===== config.mk =====
export PLATFORM = ihp-sg13g2
export DESIGN_NAME = interconnect_cfg_loader
export DESIGN_NICKNAME = d
export VERILOG_FILES = /design/src/rtl/interconnect_cfg_loader_pkg.sv /design/src/rtl/interconnect_cfg_loader_shift.sv /design/src/rtl/interconnect_cfg_loader.sv
export SDC_FILE = /design/constraint.sdc
export NUM_CORES = 1
export LEC_CHECK = 0
export BUFFER_PORTS_ARGS = -buffer_cell sg13g2_buf_4
export CAP_MARGIN = 20
export CORE_MARGIN = 24
export CORE_UTILIZATION = 38
export DETAILED_ROUTE_END_ITERATION = 16
export PLACE_DENSITY = 0.62
export SYNTH_ARGS = -nofsm -noshare
export SYNTH_HDL_FRONTEND = slang
export SYNTH_SLANG_ARGS = --single-unit

===== constraint.sdc =====
create_clock -name clk -period 1.51 [get_ports clk]
set_input_delay 0.2265 -clock clk [delete_from_list [all_inputs] [get_ports clk]]
set_output_delay 0.2265 -clock clk [all_outputs]
set_load 0.05 [all_outputs]

===== src/rtl/interconnect_cfg_loader_pkg.sv =====
// Shared constants and state encoding for the
// interconnect mux configuration loader.
package interconnect_cfg_loader_pkg;

  localparam int DEF_NUM_MUX = 4;
  localparam int SEL_W       = 6;
  localparam int MAX_SEL     = 39;
  localparam int SYNC_W      = 8;
  localparam logic [SYNC_W-1:0] SYNC = 8'hA5;

  localparam int I_BASE  = 0;
  localparam int Q_BASE  = 16;
  localparam int RQ_BASE = 24;
  localparam int BY_BASE = 32;

  typedef enum logic [2:0] {
    ST_IDLE   = 3'd0,
    ST_SHIFT  = 3'd1,
    ST_CHECK  = 3'd2,
    ST_COMMIT = 3'd3,
    ST_ERROR  = 3'd4
  } state_e;

  function automatic logic sel_legal(
    input logic [SEL_W-1:0] s
  );
    return s <= SEL_W'(MAX_SEL);
  endfunction

endpackage


===== src/rtl/interconnect_cfg_loader_shift.sv =====
// Serial-in parallel-out register, MSB first.
// Ports: clk, rst_b, en (shift), clr (zero), din, q.
module cfg_shift_reg #(
  parameter int W = 8
) (
  input  logic         clk,
  input  logic         rst_b,
  input  logic         en,
  input  logic         clr,
  input  logic         din,
  output logic [W-1:0] q
);

  always_ff @(posedge clk or negedge rst_b) begin
    if (!rst_b)   q <= '0;
    else if (clr) q <= '0;
    else if (en)  q <= {q[W-2:0], din};
  end

endmodule


===== src/rtl/interconnect_cfg_loader.sv =====
// Serial loader for interconnect mux selects.
// Ports: clk, rst_b, prgm_b, cfg_din/valid/ready,
// interconnect_switch, CLB_prgm_b, cfg_done, cfg_error.
module interconnect_cfg_loader
  import interconnect_cfg_loader_pkg::*;
#(
  parameter int NUM_MUX = DEF_NUM_MUX
) (
  input  logic                     clk,
  input  logic                     rst_b,
  input  logic                     prgm_b,
  input  logic                     cfg_din,
  input  logic                     cfg_valid,
  output logic                     cfg_ready,
  output logic [NUM_MUX*SEL_W-1:0] interconnect_switch,
  output logic                     CLB_prgm_b,
  output logic                     cfg_done,
  output logic                     cfg_error
);

  localparam int DATA_W = NUM_MUX * SEL_W;
  localparam int PAY_W  = DATA_W + SEL_W;
  localparam int CNT_W  = $clog2(PAY_W + 1);

  state_e state_q, state_d;

  logic accept;
  logic sync_hit;
  logic abort;
  logic last_data;
  logic last_chk;
  logic frame_ok;
  logic win_en, pay_en, pay_clr;

  // 7 stored bits plus the live bit form the
  // 8-bit sync window, so a match is seen on
  // the edge that accepts its last bit.
  logic [SYNC_W-2:0] win_q;
  logic [PAY_W-1:0]  pay_q;
  logic [PAY_W-1:0]  pay_nxt;
  logic [DATA_W-1:0] commit_sel;
  logic [CNT_W-1:0]  cnt_q, cnt_d;

  assign cfg_ready = rst_b && !prgm_b &&
    (state_q inside {ST_IDLE, ST_SHIFT, ST_CHECK});

  assign accept = cfg_valid && cfg_ready;

  assign sync_hit = (state_q == ST_IDLE) && accept &&
    ({win_q, cfg_din} == SYNC);

  assign abort = prgm_b &&
    (state_q inside {ST_SHIFT, ST_CHECK});

  assign last_data = accept && (state_q == ST_SHIFT) &&
    (cnt_q == CNT_W'(DATA_W - 1));

  assign last_chk = accept && (state_q == ST_CHECK) &&
    (cnt_q == CNT_W'(PAY_W - 1));

  assign win_en  = (state_q == ST_IDLE) && accept;
  assign pay_en  = accept &&
    (state_q inside {ST_SHIFT, ST_CHECK});
  assign pay_clr = sync_hit || abort ||
    (state_q inside {ST_COMMIT, ST_ERROR});

  cfg_shift_reg #(.W(SYNC_W - 1)) u_win (
    .clk   (clk),
    .rst_b (rst_b),
    .en    (win_en),
    .clr   (sync_hit),
    .din   (cfg_din),
    .q     (win_q)
  );

  cfg_shift_reg #(.W(PAY_W)) u_pay (
    .clk   (clk),
    .rst_b (rst_b),
    .en    (pay_en),
    .clr   (pay_clr),
    .din   (cfg_din),
    .q     (pay_q)
  );

  // Frame check looks at the payload including
  // the chk bit arriving on this edge.
  assign pay_nxt = {pay_q[PAY_W-2:0], cfg_din};

  always_comb begin
    logic [SEL_W-1:0] x;
    logic [SEL_W-1:0] w;
    logic             legal;
    x     = '0;
    legal = 1'b1;
    for (int i = 0; i < NUM_MUX; i++) begin
      w = pay_nxt[PAY_W-1-i*SEL_W -: SEL_W];
      x = x ^ w;
      if (!sel_legal(w)) legal = 1'b0;
    end
    frame_ok = legal && (x == pay_nxt[SEL_W-1:0]);
  end

  // word0 arrives first and lands on mux 0.
  always_comb begin
    commit_sel = '0;
    for (int i = 0; i < NUM_MUX; i++) begin
      commit_sel[i*SEL_W +: SEL_W] =
        pay_q[PAY_W-1-i*SEL_W -: SEL_W];
    end
  end

  always_comb begin
    cnt_d = cnt_q;
    if (pay_clr)     cnt_d = '0;
    else if (pay_en) cnt_d = cnt_q + 1'b1;
  end

  always_comb begin
    state_d = state_q;
    unique case (state_q)
      ST_IDLE: begin
        if (sync_hit) state_d = ST_SHIFT;
      end
      ST_SHIFT: begin
        if (abort)          state_d = ST_IDLE;
        else if (last_data) state_d = ST_CHECK;
      end
      ST_CHECK: begin
        if (abort)
          state_d = ST_IDLE;
        else if (last_chk)
          state_d = frame_ok ? ST_COMMIT : ST_ERROR;
      end
      ST_COMMIT: state_d = ST_IDLE;
      ST_ERROR:  state_d = ST_IDLE;
      default:   state_d = ST_IDLE;
    endcase
  end

  always_ff @(posedge clk or negedge rst_b) begin
    if (!rst_b) begin
      state_q <= ST_IDLE;
      cnt_q   <= '0;
    end else begin
      state_q <= state_d;
      cnt_q   <= cnt_d;
    end
  end

  always_ff @(posedge clk or negedge rst_b) begin
    if (!rst_b) begin
      interconnect_switch <= '0;
      CLB_prgm_b          <= 1'b1;
      cfg_done            <= 1'b0;
      cfg_error           <= 1'b0;
    end else begin
      cfg_done <= (state_q == ST_COMMIT);
      if (sync_hit) begin
        CLB_prgm_b <= 1'b1;
        cfg_error  <= 1'b0;
      end
      if (state_q == ST_COMMIT) begin
        interconnect_switch <= commit_sel;
        CLB_prgm_b          <= 1'b0;
      end
      if (state_q == ST_ERROR) cfg_error <= 1'b1;
    end
  end

endmodule

-- Word-level counts from Yosys, hierarchy flattened
Cells that the tools add are included.
- add/sub/neg operators: 1
- $lt $le $gt $ge: 4
- eq/ne operators: 11
- multiplexer cells: 21
- bitwise logic cells: 3
- reduce and logical (&&, ||, !) cells: 24
- operators with widths (kind ; count):
    30-bit two-way mux ; 2
    6-bit <= comparator (second input constant) ; 4
    3-bit two-way mux ; 6
    6-bit bitwise XOR ; 3
    7-bit two-way mux ; 2
    1-bit logical AND ; 12
    2-bit nonzero test ; 6
    5-bit equality test (second input constant) ; 2
    5-bit two-way mux ; 2
    3-bit case mux with 3 select lines ; 1
    8-bit equality test (second input constant) ; 1
    1-bit two-way mux ; 8
    3-bit by 2-bit equality test with 1-bit output (second input constant) ; 2
    6-bit equality test ; 1
    3-bit != test (second input constant) ; 2
    5-bit by 1-bit adder with 5-bit output (second input constant) ; 1
    3-bit by 1-bit equality test with 1-bit output (second input constant) ; 1
    3-bit equality test (second input constant) ; 1
    3-bit zero test ; 1
    3-bit AND reduction ; 1
    3-bit nonzero test ; 1
    1-bit logical OR ; 2
    2-bit != test (second input constant) ; 1
    1-bit zero test ; 1
- register bits: 72
- bits of input ports: 5
- output and inout port bits: 28

-- Depth between registers and ports, before layout
Gate-level depths: netlist of the first run.
- depth after elaboration: 10
- depth in mapped cells: 8
- depth with buffers taken out: 5

-- Cells and area by module
From an unflattened synthesis of the first run, not the netlist that was laid out.
- cell total of the unflattened synthesis: 315
- area, all modules: 6439.3 µm²
- by module, submodules not included (module ; times used ; cells an instance ; area each (µm²) ; sequential area each (µm²)):
    interconnect_cfg_loader ; 1 ; 156 ; 3220.5 ; 1714.6
    cfg_shift_reg at u_pay ; 1 ; 130 ; 2674.4 ; 1469.7
    cfg_shift_reg at u_win ; 1 ; 29 ; 544.3 ; 342.9

-- Worst setup path after synthesis of the first run
OpenSTA, ideal clock, no wires.
- path type: input-to-reg
- start: in prgm_b
- end: reg cnt_q[0]
- data arrival time: 0.998 ns
- required time: 1.390 ns
- slack: 0.392 ns
- cell stages on the path: 8
- path buffers: 3
- cells stage by stage: nor2_1 -> nand4_1 -> buf_4 -> nor2_1 -> nand2b_1 -> buf_4 -> buf_8 -> nor2_1
- longest elaborated chain between the ends: 9
- RTL lines (what ; RTL line ; source):
    start, declared ; interconnect_cfg_loader.sv:11 ; input logic prgm_b,
    1-bit zero test ; interconnect_cfg_loader.sv:44 ; assign cfg_ready = rst_b && !prgm_b &&
    1-bit logical AND (2 in a row) ; interconnect_cfg_loader.sv:44 ;
    1-bit logical AND ; interconnect_cfg_loader.sv:47 ; assign accept = cfg_valid && cfg_ready;
    1-bit logical AND (2 in a row) ; interconnect_cfg_loader.sv:49 ; assign sync_hit = (state_q == ST_IDLE) && accept &&
    1-bit logical OR (2 in a row) ; interconnect_cfg_loader.sv:64 ; assign pay_clr = sync_hit || abort ||
    5-bit two-way mux or 2-bit nonzero test (tied branches) ; -- ;
    end signal, assigned ; interconnect_cfg_loader.sv:146 ; cnt_q <= cnt_d;
    end, declared ; interconnect_cfg_loader.sv:42 ; logic [CNT_W-1:0] cnt_q, cnt_d;
Parallel ways exist; a longest one is shown, timed or not.
A chain may end at the register's enable or synchronous reset.

-- Worst setup path after layout of the first run
- start: reg state_q[2]
- end: reg u_pay.q[18]
- longest elaborated chain between the ends: 9
- RTL lines (what ; RTL line ; source):
    start, declared ; interconnect_cfg_loader.sv:25 ; state_e state_q, state_d;
    start signal, assigned ; interconnect_cfg_loader.sv:145 ; state_q <= state_d;
    3-bit by 1-bit equality test with 1-bit output, or another cell as far along ; interconnect_cfg_loader.sv:45, interconnect_cfg_loader.sv:53, interconnect_cfg_loader.sv:63 ;
    3-bit nonzero test ; interconnect_cfg_loader.sv:45 ; (state_q inside {ST_IDLE, ST_SHIFT, ST_CHECK});
    1-bit logical AND ; interconnect_cfg_loader.sv:44 ;
    1-bit logical AND ; interconnect_cfg_loader.sv:47 ;
    1-bit logical AND (2 in a row) ; interconnect_cfg_loader.sv:49 ;
    1-bit logical OR (2 in a row) ; interconnect_cfg_loader.sv:64 ;
    30-bit two-way mux or 2-bit nonzero test (tied branches) ; -- ;
    end signal, assigned ; interconnect_cfg_loader_shift.sv:17 ; else if (en) q <= {q[W-2:0], din};
    end, declared ; interconnect_cfg_loader_shift.sv:11 ; output logic [W-1:0] q
Parallel ways exist; a longest one is shown, timed or not.

==> reports/summary.log, run 1 <==
[logic_synthesis] warnings from Yosys 1
[logic_synthesis] largest area contributor in the netlist sg13g2_dfrbpq_1
[min_path] worst min-delay path startpoint cfg_din
[global_routing] initial antenna violation count 0
[clock_network] total number of H-tree levels 4
[clock_network] clock tree root buffer cell sg13g2_buf_4
[sta] setup repair after global routing missed its margin no
[clock_network] clock input transition at the sequential cells of the worst setup and hold paths 0.03 ns
[logic_synthesis] sequential cell area fraction in the yosys report 58.7%
[routing] final routed DRC violation total 0
[finish] synth-to-layout area growth 17.0%
[pwr] maximum ir drop on the vdd rail 7100 uV
[routing] wire length per cell after detailed routing 25.5 um
[run_status] violated checks max-fanout violations
[logic_synthesis] number of instances in the synthesized netlist 308
[sta] post-layout min period 1.34 ns
[flow_run] maximum capacitance violations 0
[sta] Max-Slew Margin vs Limit 91.1%
[global_routing] largest net degree at the start of global routing 17
[finish] net count reported at finish 385
[critical_path] crit path from state_q[2]
[floorplanning] placeable core area 15200 um^2
[routing] Detail Route Antenna Nets 0
[critical_path] launching element type of the critical path flop
[floorplanning] Die Outline Area 30200 um^2
[global_routing] wire length of the first global-routing pass 15900 um
[pwr] power per standard cell area 588 nW/um^2
[critical_path] maximum fanout along the worst path 8
[logic_synthesis] dominant synthesized flop cell sg13g2_dfrbpq_1
[sta] max-fanout violation count 1
[logic_synthesis] share of the synthesized area in the top cell type 58.7%
[sta] setup TNS 0 ns
[finish] ratio of cells with drive above 1 in the final layout 15.0%
[floorplanning] Chip Height 174 um
[critical_path] Worst R2R Path Depth 6
[logic_synthesis] synthesized area per cell 19.5 um^2
[clock_network] CTS tree built
[floorplanning] Rows 32
[logic_synthesis] net count of the mapped netlist 313
[floorplanning] die span in x 174 um
[global_routing] vias in the first global route 2499
[clock_network] Hold-fix buffers, CTS 0
[pwr] static leakage power 551 nW
[logic_synthesis] Yosys reg bits 72
[logic_synthesis] top area cells in the synthesized netlist sg13g2_dfrbpq_1, sg13g2_mux2_1, sg13g2_nand2_1
[sta] Final Cycle Share 89.0%
[critical_path] R2R Path Start state_q[2]
[critical_path] CP Class flop to flop
[logic_synthesis] most numerous cell in the Yosys netlist sg13g2_dfrbpq_1
[routing] vias after detailed routing 2323
[clock_network] clock network latency to the later pin of the worst-skew pair 0.33 ns
[min_path] worst hold-check path type primary input to flop
[routing] initial detailed-routing violation count 82
[placed_design] post-DP HPWL 7430 um
[sta] fin. max-slew vios 0
[clock_network] Num Clock Sinks 72
[run_status] run status finished with violations
[critical_path] Worst Setup End Kind flop
[critical_path] crit path capture u_pay.q[18]
[clock_network] number of CTS-inserted buffers 17
[logic_synthesis] post-synthesis cell type count 24
[sta] FMAX 744 MHz
[critical_path] WP data arrival 1.55 ns
[sta] final worst-path setup slack 0.166 ns
[global_routing] Remaining Overflow, GRT 0
[clock_network] clk buf depth 2
[sta] number of setup violations in the final report 0
[finish] count of placed standard cells in the final layout, fillers left out 386
[finish] Antenna Cells 0
[placed_design] placed instance count 361
[routing] detail-routed via count per cell 6.02
[placed_design] setup slack after placement 0.0995 ns
[routing] first-pass iteration count of the detailed router 4
[floorplanning] Top-Level Pins 33
[logic_synthesis] synthesized cell area 6010 um^2
[sta] clock tree skew after final layout 0.00398 ns
[placed_design] final estimated routing congestion in global placement 0.470
[floorplanning] Taps Inserted 0
[critical_path] critical register-to-register path endpoint u_pay.q[18]
[pwr] total design power 4.13 mW
[sta] Hold Vio Cnt, Final 0
[logic_synthesis] most common library cells after synthesis sg13g2_dfrbpq_1, sg13g2_nand2_1, sg13g2_a21oi_1
[critical_path] required time of the critical path 1.72 ns
[sta] slew of the pin with the lowest slew margin 0.224 ns
[global_routing] combined global-route utilization of all metal layers 4.60%
[placed_design] count of buffers inserted at the top-level ports 32
[critical_path] R2R setup slack 0.17 ns
[routing] routed wire length 9850 um
[floorplanning] initial standard-cell utilization of the core 39.7%
-- cell usage in the layout, fill, tap and decap left out, drive strengths merged --
master	instances
nand3	3
nand3b	1
and4	3
nand2	68
nor2b	2
dfrbpq	72
a21oi	32
or2	1
o21ai	14
nor2	11
or4	1
nand4	9
and3	2
nand2b	3
and2	2
xor2	7
inv	17
xnor2	23
nor4	2
buf	85
mux2	28
-- cell type report --
cell class / instances / area (um^2)
Clock buffer: 17 / 392
Clock inverter: 8 / 43.5
Fill cell: 866 / 8120
Inverter: 9 / 49.0
Multi-Input combinational cell: 212 / 2270
Sequential cell: 72 / 3530
Timing Repair Buffer: 68 / 753
-- registers in the layout, indices dropped and copies added (netlist names) --
register / flops
CLB_prgm_b: 1
cfg_done: 1
cfg_error: 1
cnt_q: 5
interconnect_switch: 24
state_q: 3
u_pay.q: 30
u_win.q: 7
-- power breakdown --
group	internal, mW	switching, mW	total (mW)
sequential	2.66	0.0327	2.70
clock	0.813	0.508	1.32
combinational	0.0523	0.0611	0.113
total	3.53	0.602	4.13
-- timing repair --
| action | in CTS | in global routing |
|---|---|---|
| endpoints found under the hold margin | 0 | 0 |
| resized for setup | 0 | 1 |
| setup endpoints to repair | 0 | 16 |
| setup buffers | 0 | 0 |
-- critical path: stages, from the launching register on --
cell and delay (ns):
sg13g2_dfrbpq_1 0.23, sg13g2_nor2_1 0.16, sg13g2_nand4_1 0.20, sg13g2_nor2_1 0.16
sg13g2_nand2b_2 0.19, sg13g2_buf_1 0.19, sg13g2_a21oi_1 0.08
-- metrics by stage --
step / instance area [um^2] / util (%) / hold slack (ns)
global route: 7030 / 46.4 / 0.0828
CTS: 7030 / 46.4 / 0.0708
floorplan: 6010 / - / 0.272
detailed placement: 6590 / 43.5 / 0.293
finish: 7030 / 46.4 / 0.0874
global placement: 6590 / 43.5 / 0.286
-- metal layers --
metal	global-route usage, %	routed length (um)
Metal5	0	0
Metal4	0	124
Metal3	7.65	4440
Metal2	11.1	5280
-- how the worst min path moves through the flow --
| stage | to | cells past startpoint | slack, ns |
|---|---|---|---|
| floorplan | u_win.q[2] | 2 | 0.27 |
| global placement | u_win.q[2] | 2 | 0.29 |
| detailed placement | u_pay.q[29] | 2 | 0.29 |
| CTS | u_pay.q[0] | 3 | 0.07 |
| global route | u_pay.q[0] | 3 | 0.08 |
| finish | u_pay.q[0] | 3 | 0.09 |
-- kinds of logic (layout without fill, tap and decap cells) --
group	after synthesis	after routing	share of synthesized area, %
and+or+nand+nor	108	108	15.0
DFF	72	72	58.7
AOI/OAI and AO/OA	46	46	6.94
xor gates and xnor gates	30	30	7.25
muxes	28	28	8.45
buffers and inverters	24	102	3.68
No activity file was read; power rests on OpenSTA's default activity.
==> run 2: changes to the inputs <==
ABC_AREA = 1   (was default)
CELL_PAD_IN_SITES_DETAIL_PLACEMENT = 1   (was default)
CELL_PAD_IN_SITES_GLOBAL_PLACEMENT = 1   (was default)
PLACE_DENSITY = 0.72   (was 0.62)
SYNTH_HIERARCHICAL = 1   (was default)
==> reports/summary.log, run 2 <==
[pwr] P_int 3.88 mW [+9.8%]
[critical_path] Worst Setup End Kind flop
[placed_design] post-DP HPWL 9600 um [+29%]
[floorplanning] Top-Level Pins 33 [unchanged]
[pwr] Switching Fraction 22.5% [+8.0 points]
[sta] clock tree skew after final layout 0.00549 ns [+0.00151 ns]
[logic_synthesis] Yosys reg bits 72 [unchanged]
[routing] Detail Route Antenna Nets 0 [unchanged]
[critical_path] required time of the critical path 1.72 ns [about the same]
[sta] Max-Slew Margin vs Limit 88.2% [-2.9 points]
[critical_path] CP Class flop to flop
[placed_design] setup slack after placement 0.112 ns [+0.0128 ns]
[sta] Hold Vio Cnt, Final 0 [unchanged]
[flow_run] maximum capacitance violations 0 [unchanged]
[routing] first-pass iteration count of the detailed router 6 [+2]
[critical_path] launching element type of the critical path flop
[routing] detail-routed via count per cell 5.83 [-3.2%]
[global_routing] vias in the first global route 2984 [+19%]
[floorplanning] die span in x 179 um [+3.3%]
[clock_network] total number of H-tree levels 4 [unchanged]
[sta] final worst-path setup slack 0.116 ns [-0.0502 ns]
[finish] register with the most flip-flops u_pay/q
[sta] setup repair after global routing missed its margin no
[logic_synthesis] synthesized cell area 6570 um^2 [+9.3%]
[logic_synthesis] synthesized area per cell 16.5 um^2 [-15%]
[floorplanning] placeable core area 16800 um^2 [+11%]
[pwr] power per standard cell area 656 nW/um^2 [+12%]
[min_path] worst hold-check path type primary input to async pin
[finish] synth-to-layout area growth 16.1%
[logic_synthesis] warnings from Yosys 5 [+4]
[global_routing] wire length of the first global-routing pass 19400 um [+22%]
[sta] setup TNS 0 ns [unchanged]
[run_status] run status finished with violations
[pwr] maximum ir drop on the vdd rail 8030 uV [+13%]
[sta] FMAX 717 MHz [-3.6%]
[clock_network] clock tree root buffer cell sg13g2_buf_4
[clock_network] clock input transition at the sequential cells of the worst setup and hold paths 0.04 ns [about the same]
[clock_network] clock network latency to the later pin of the worst-skew pair 0.34 ns [about the same]
[logic_synthesis] sequential cell area fraction in the yosys report 53.7% [-5.0 points]
[finish] ratio of cells with drive above 1 in the final layout 26.8% [+12 points]
[logic_synthesis] net count of the mapped netlist 403 [+29%]
[sta] max-fanout violation count 1 [unchanged]
[routing] vias after detailed routing 2780 [+20%]
[sta] minimum hold slack 0.0820 ns [-0.00542 ns]
[clock_network] Num Clock Sinks 72 [unchanged]
[sta] number of setup violations in the final report 0 [unchanged]
[clock_network] clk buf depth 2 [unchanged]
[critical_path] maximum fanout along the worst path 8 [unchanged]
[logic_synthesis] post-synthesis cell type count 28 [+17%]
[floorplanning] Rows 34 [+6.3%]
[floorplanning] initial standard-cell utilization of the core 39.0% [-0.64 points]
[logic_synthesis] top area cells in the synthesized netlist sg13g2_dfrbpq_1, sg13g2_nand2_2, sg13g2_nand2_1
[routing] initial detailed-routing violation count 105 [+28%]
[floorplanning] Taps Inserted 0 [unchanged]
[finish] net count reported at finish 476 [+24%]
[critical_path] WP data arrival 1.61 ns [+0.06 ns]
[placed_design] placed instance count 452 [+25%]
[pwr] portion of total power attributed to the clock network 26.9% [-5.1 points]
[floorplanning] Chip Height 179 um [+3.3%]
[global_routing] combined global-route utilization of all metal layers 5.42% [+0.82 points]
[global_routing] largest net degree at the start of global routing 17 [unchanged]
[pwr] static leakage power 576 nW [+4.5%]
[routing] final routed DRC violation total 0 [unchanged]
[clock_network] CTS tree built
[logic_synthesis] largest area contributor in the netlist sg13g2_dfrbpq_1
[sta] Final Cycle Share 92.3% [+3.3 points]
[placed_design] count of buffers inserted at the top-level ports 32 [unchanged]
[pwr] Net Sw Power 1.13 mW [+87%]
[routing] wire length per cell after detailed routing 25.6 um [+0.26%]
[sta] fin. max-slew vios 0 [unchanged]
[clock_network] Hold-fix buffers, CTS 0 [unchanged]
[placed_design] final estimated routing congestion in global placement 0.453 [-3.7%]
[finish] Filler cells 1157 [+34%]
[finish] count of placed standard cells in the final layout, fillers left out 477 [+24%]
[finish] biggest regs u_pay/q: 30 flops, interconnect_switch: 24 flops, u_win/q: 7 flops
[run_status] violated checks max-fanout violations
[logic_synthesis] share of the synthesized area in the top cell type 53.7% [-5.0 points]
[logic_synthesis] number of instances in the synthesized netlist 398 [+29%]
[logic_synthesis] most common library cells after synthesis sg13g2_dfrbpq_1, sg13g2_nand2_1, sg13g2_nand2_2
[routing] routed wire length 12200 um [+24%]
[sta] post-layout min period 1.39 ns [+0.0502 ns]
[finish] commonest non-fill, non-tap cells in the layout sg13g2_dfrbpq_1, sg13g2_nand2_1, sg13g2_nand2_2, sg13g2_nand3_1, sg13g2_inv_1
[logic_synthesis] dominant synthesized flop cell sg13g2_dfrbpq_1
[pwr] fraction of power consumed by combinational cells 16.9% [+14 points]
[floorplanning] Die Outline Area 32200 um^2 [+6.7%]
[clock_network] number of CTS-inserted buffers 17 [unchanged]
[sta] slew of the pin with the lowest slew margin 0.296 ns [+0.0718 ns]
[finish] flip-flop count of the largest register after layout 30 [unchanged]
[finish] Antenna Cells 0 [unchanged]
[pwr] total design power 5.01 mW [+21%]
[global_routing] initial antenna violation count 0 [unchanged]
[pwr] share of total power in sequential cells 56.3% [-9.0 points]
[global_routing] Remaining Overflow, GRT 0 [unchanged]
run 2: cell types whose count changed after synthesis, sizes merged, moves of 11 or more:
cell   previous run  this run
nand2            68       134
nand3             3        52
inv               9        39
a21oi            32         8
mux2             28         9
xnor2            23        12
run 2: worst paths after layout:
| kind | startpoint | end | slack [ns] | depth (start not counted) |
|---|---|---|---|---|
| hold reg to reg | u_pay/q[29] | u_pay/q[29] | 0.29 | 2 |
| hold / removal | rst_b | interconnect_switch[9] | 0.08 | 1 |
| min in group clk | cfg_din | u_win/q[0] | 0.10 | 3 |
| setup reg to reg | state_q[0] | u_pay/q[22] | 0.12 | 11 |
| setup / recovery | state_q[0] | u_pay/q[22] | 0.12 | 11 |
| max in group asynchronous | rst_b | interconnect_switch[0] | 0.53 | 5 |
run 2: per-stage QoR:
stage               area, um^2  utilization (%)
floorplan                 6570                -
global placement          7190             42.7
detailed placement        7190             42.7
CTS                       7630             45.3
global route              7630             45.3
finish                    7630             45.3
run 2: cell type report:
| type | count | area, um^2 | share of cell area (%) |
|---|---|---|---|
| flip-flops and latches | 72 | 3530 | 46.2 |
| multi-input cells | 273 | 2650 | 34.7 |
| repair buffers | 68 | 797 | 10.4 |
| clock buffers | 17 | 392 | 5.14 |
| inverters | 39 | 221 | 2.90 |
| clock inverters | 8 | 43.5 | 0.571 |
run 2: routing by layer:
| metal | vias to the layer above | GRT usage [%] | wire [um] |
|---|---|---|---|
| Metal5 | - | 0 | 0 |
| Metal1 | 1488 | - | - |
| Metal2 | 1266 | 14.3 | 6870 |
| Metal3 | 26 | 8.14 | 5160 |
| Metal4 | 0 | 0 | 160 |
run 2: critical path, cell delays in order, from the launching register on:
cell and delay (ns):
sg13g2_dfrbpq_1 0.24, sg13g2_inv_1 0.08, sg13g2_nand2_2 0.05, sg13g2_nand2_1 0.08, sg13g2_nand2_1 0.05, sg13g2_nand3_1 0.07
sg13g2_nor2_1 0.10, sg13g2_inv_2 0.09, sg13g2_nor2_2 0.26, sg13g2_buf_8 0.17, sg13g2_nand2_2 0.05, sg13g2_nand2_2 0.03
run 2: cells by family after synthesis:
family / after synthesis / synth area share, %
DFF: 72 / 53.7
xor gates and xnor gates: 17 / 3.76
and+or+nand+nor: 219 / 30.0
muxes: 9 / 2.49
AOI/OAI and AO/OA: 28 / 4.03
buffers and inverters: 53 / 5.99
run 2: what timing repair did:
| item | 4_1_cts | 5_1_grt |
|---|---|---|
| endpoints found under the setup margin | 0 | 2 |
| resized for setup | 0 | 1 |
| setup buffers | 0 | 0 |
run 2: power by group through the flow:
stage               Sequential, mW  Clock, mW  Combinational, mW
floorplan                     2.83          0              0.580
global placement              2.84          0              0.826
detailed placement            2.84          0              0.853
CTS                           2.81       1.37              0.854
global route                  2.82       1.46              0.934
finish                        2.82       1.35              0.845
==> run 3: changes to the inputs <==
CORE_UTILIZATION = 48   (was 38)
PLACE_DENSITY = 0.87   (was 0.72)
SETUP_SLACK_MARGIN = 0.5   (was default)
==> reports/summary.log, run 3 (synthesized netlist as in run 2, its figures left out) <==
[clock_network] total number of H-tree levels 4 [unchanged]
[finish] register with the most flip-flops u_pay/q
[clock_network] clock tree root buffer cell sg13g2_buf_4
[finish] count of placed standard cells in the final layout, fillers left out 512 [+7.3%]
[finish] synth-to-layout area growth 28.6%
[finish] commonest non-fill, non-tap cells in the layout sg13g2_nand2_2, sg13g2_nand2_1, sg13g2_dfrbpq_1, sg13g2_nand3_1, sg13g2_buf_4
[critical_path] Worst Setup End Kind flop
[critical_path] slowest stage delay, CP 0.25 ns [about the same]
[critical_path] worst path cell trace nand4_1 > nor4_1 > nand2_2 > inv_4 > nor2_2 > inv_4 > nor2_2 > buf_8 > buf_8 > nand2_2 > nand2_2
[sta] number of setup violations in the final report 0 [unchanged]
[routing] first-pass iteration count of the detailed router 4 [-2]
[clock_network] Num Clock Sinks 72 [unchanged]
[critical_path] Top delay family on crit path simple AND/OR/NAND/NOR gates
[clock_network] clk buf depth 2 [unchanged]
[critical_path] launching element type of the critical path flop
[placed_design] post-DP HPWL 9700 um [+0.98%]
[routing] wire length per cell after detailed routing 32.5 um [+27%]
[sta] minimum hold slack 0.0946 ns [+0.0126 ns]
[run_status] violated checks max-fanout violations
[global_routing] combined global-route utilization of all metal layers 7.51% [+2.1 points]
[routing] initial detailed-routing violation count 232 [+120%]
[routing] final routed DRC violation total 0 [unchanged]
[sta] max-fanout violation count 1 [unchanged]
[floorplanning] Top-Level Pins 33 [unchanged]
[pwr] power per standard cell area 671 nW/um^2 [+2.3%]
[floorplanning] Chip Height 165 um [-8.1%]
[critical_path] cell type of the slowest stage on the worst timing path sg13g2_nor4_1
[floorplanning] placeable core area 13200 um^2 [-21%]
[sta] Max-Slew Margin vs Limit 88.9% [+0.65 points]
[run_status] run status finished with violations
[routing] routed wire length 16600 um [+36%]
[sta] setup TNS 0 ns [unchanged]
[clock_network] clock input transition at the sequential cells of the worst setup and hold paths 0.04 ns [about the same]
[finish] flip-flop count of the largest register after layout 30 [unchanged]
[critical_path] buffers plus inverters on the worst setup path 4 [+1]
[sta] Final Cycle Share 88.4% [-3.9 points]
[sta] FMAX 749 MHz [+4.4%]
[finish] Antenna Cells 0 [unchanged]
[sta] post-layout min period 1.34 ns [-0.0584 ns]
[routing] detail-routed via count per cell 6.54 [+12%]
[global_routing] Remaining Overflow, GRT 0 [unchanged]
[routing] vias after detailed routing 3349 [+20%]
[finish] biggest regs u_pay/q: 30 flops, interconnect_switch: 24 flops, u_win/q: 7 flops
[floorplanning] Taps Inserted 0 [unchanged]
[sta] fin. max-slew vios 0 [unchanged]
[floorplanning] initial standard-cell utilization of the core 49.7% [+11 points]
[global_routing] largest net degree at the start of global routing 17 [unchanged]
[sta] setup repair after global routing missed its margin yes
[routing] Detail Route Antenna Nets 0 [unchanged]
[sta] clock tree skew after final layout 0.00434 ns [-0.00114 ns]
[pwr] static leakage power 307 nW [-47%]
[clock_network] clock network latency to the later pin of the worst-skew pair 0.34 ns [about the same]
[flow_run] maximum capacitance violations 0 [unchanged]
[floorplanning] Die Outline Area 27200 um^2 [-15%]
[clock_network] CTS tree built
[min_path] worst hold-check path type primary input to flop
[finish] most common library cell in the layout ignoring fill and taps sg13g2_nand2_2
[critical_path] required time of the critical path 1.73 ns [about the same]
[sta] Hold Vio Cnt, Final 0 [unchanged]
[pwr] maximum ir drop on the vdd rail 12500 uV [+56%]
[critical_path] CP Class flop to flop
[finish] net count reported at finish 511 [+7.4%]
[sta] final worst-path setup slack 0.174 ns [+0.0584 ns]
[sta] slew of the pin with the lowest slew margin 0.279 ns [-0.0162 ns]
[placed_design] final estimated routing congestion in global placement 0.471 [+4.1%]
[global_routing] vias in the first global route 3164 [+6.0%]
[clock_network] Hold-fix buffers, CTS 0 [unchanged]
[critical_path] maximum fanout along the worst path 5 [-3]
[finish] ratio of cells with drive above 1 in the final layout 42.2% [+15 points]
[clock_network] number of CTS-inserted buffers 17 [unchanged]
[global_routing] initial antenna violation count 0 [unchanged]
[placed_design] setup slack after placement 0.0733 ns [-0.0391 ns]
[floorplanning] Rows 30 [-12%]
[critical_path] most numerous cell on the critical path sg13g2_nand2_2
[global_routing] wire length of the first global-routing pass 22300 um [+15%]
[placed_design] count of buffers inserted at the top-level ports 32 [unchanged]
[floorplanning] die span in x 165 um [-8.1%]
[critical_path] WP data arrival 1.56 ns [-0.05 ns]
[placed_design] placed instance count 452 [unchanged]
run 3: changes by cell type in the layout (fill, tap and decap cells not counted), moves of 8 or more:
cell,previous run,this run
sg13g2_buf_8,20,28
sg13g2_buf_2,3,17
sg13g2_inv_1,44,34
sg13g2_dfrbpq_2,0,18
sg13g2_nand2_2,62,77
sg13g2_nand2_1,72,57
sg13g2_dfrbpq_1,72,54
run 3: stage by stage:
stage / util [%] / area (um^2) / power (mW)
5_1_grt: 63.9 / 8450 / 5.87
3_5_place_dp: 54.1 / 7150 / 3.60
2_1_floorplan: - / 6620 / 3.46
3_3_place_gp: 54.1 / 7150 / 3.55
4_1_cts: 61.2 / 8100 / 5.30
6_report: 63.9 / 8450 / 5.67
run 3: timing repair:
action	4_1_cts	5_1_grt
pin swaps	19	17
endpoints found under the hold margin	0	0
setup buffers	24	11
endpoints found under the setup margin	76	76
gates resized for setup	80	40
run 3: worst register-to-register path, delay by kind of cell, from the launching register on:
kind                   cells  stage delay [ns]
buffers and inverters      4             0.27
flip-flops                 1             0.23
AND/OR/NAND/NOR            7             0.72
run 3: worst paths after layout:
kind / to / slack, ns / cells after the start / from
max: u_pay/q[12] / 0.17 / 11 / u_win/q[1]
min: u_win/q[0] / 0.09 / 3 / cfg_din
max reg2reg: u_pay/q[12] / 0.17 / 11 / u_win/q[1]
min reg2reg: u_pay/q[29] / 0.30 / 2 / u_pay/q[29]
max in group asynchronous: interconnect_switch[4] / 0.62 / 5 / rst_b
min in group asynchronous: cnt_q[3] / 0.10 / 1 / rst_b
run 3: power breakdown:
part	internal [mW]	switching [mW]	total, mW
Combinational	0.724	0.729	1.45
Clock	0.815	0.567	1.38
Sequential	2.75	0.0884	2.84
Total	4.29	1.38	5.67
run 3: cell type report:
| cell class | count | area, um^2 |
|---|---|---|
| Timing Repair Buffer | 103 | 1430 |
| Inverter | 39 | 254 |
| Clock inverter | 8 | 43.5 |
| Clock buffer | 17 | 392 |
| Multi-Input combinational cell | 273 | 2770 |
| Sequential cell | 72 | 3560 |
| Fill cell | 839 | 4780 |
run 3: routing by layer:
| layer | vias to the layer above | GRT usage, % | wire (um) |
|---|---|---|---|
| Metal5 | - | 0 | 0 |
| Metal4 | 0 | 0.219 | 1430 |
| Metal3 | 160 | 9.95 | 6470 |
| Metal2 | 1633 | 21.2 | 8720 |
| Metal1 | 1556 | - | - |
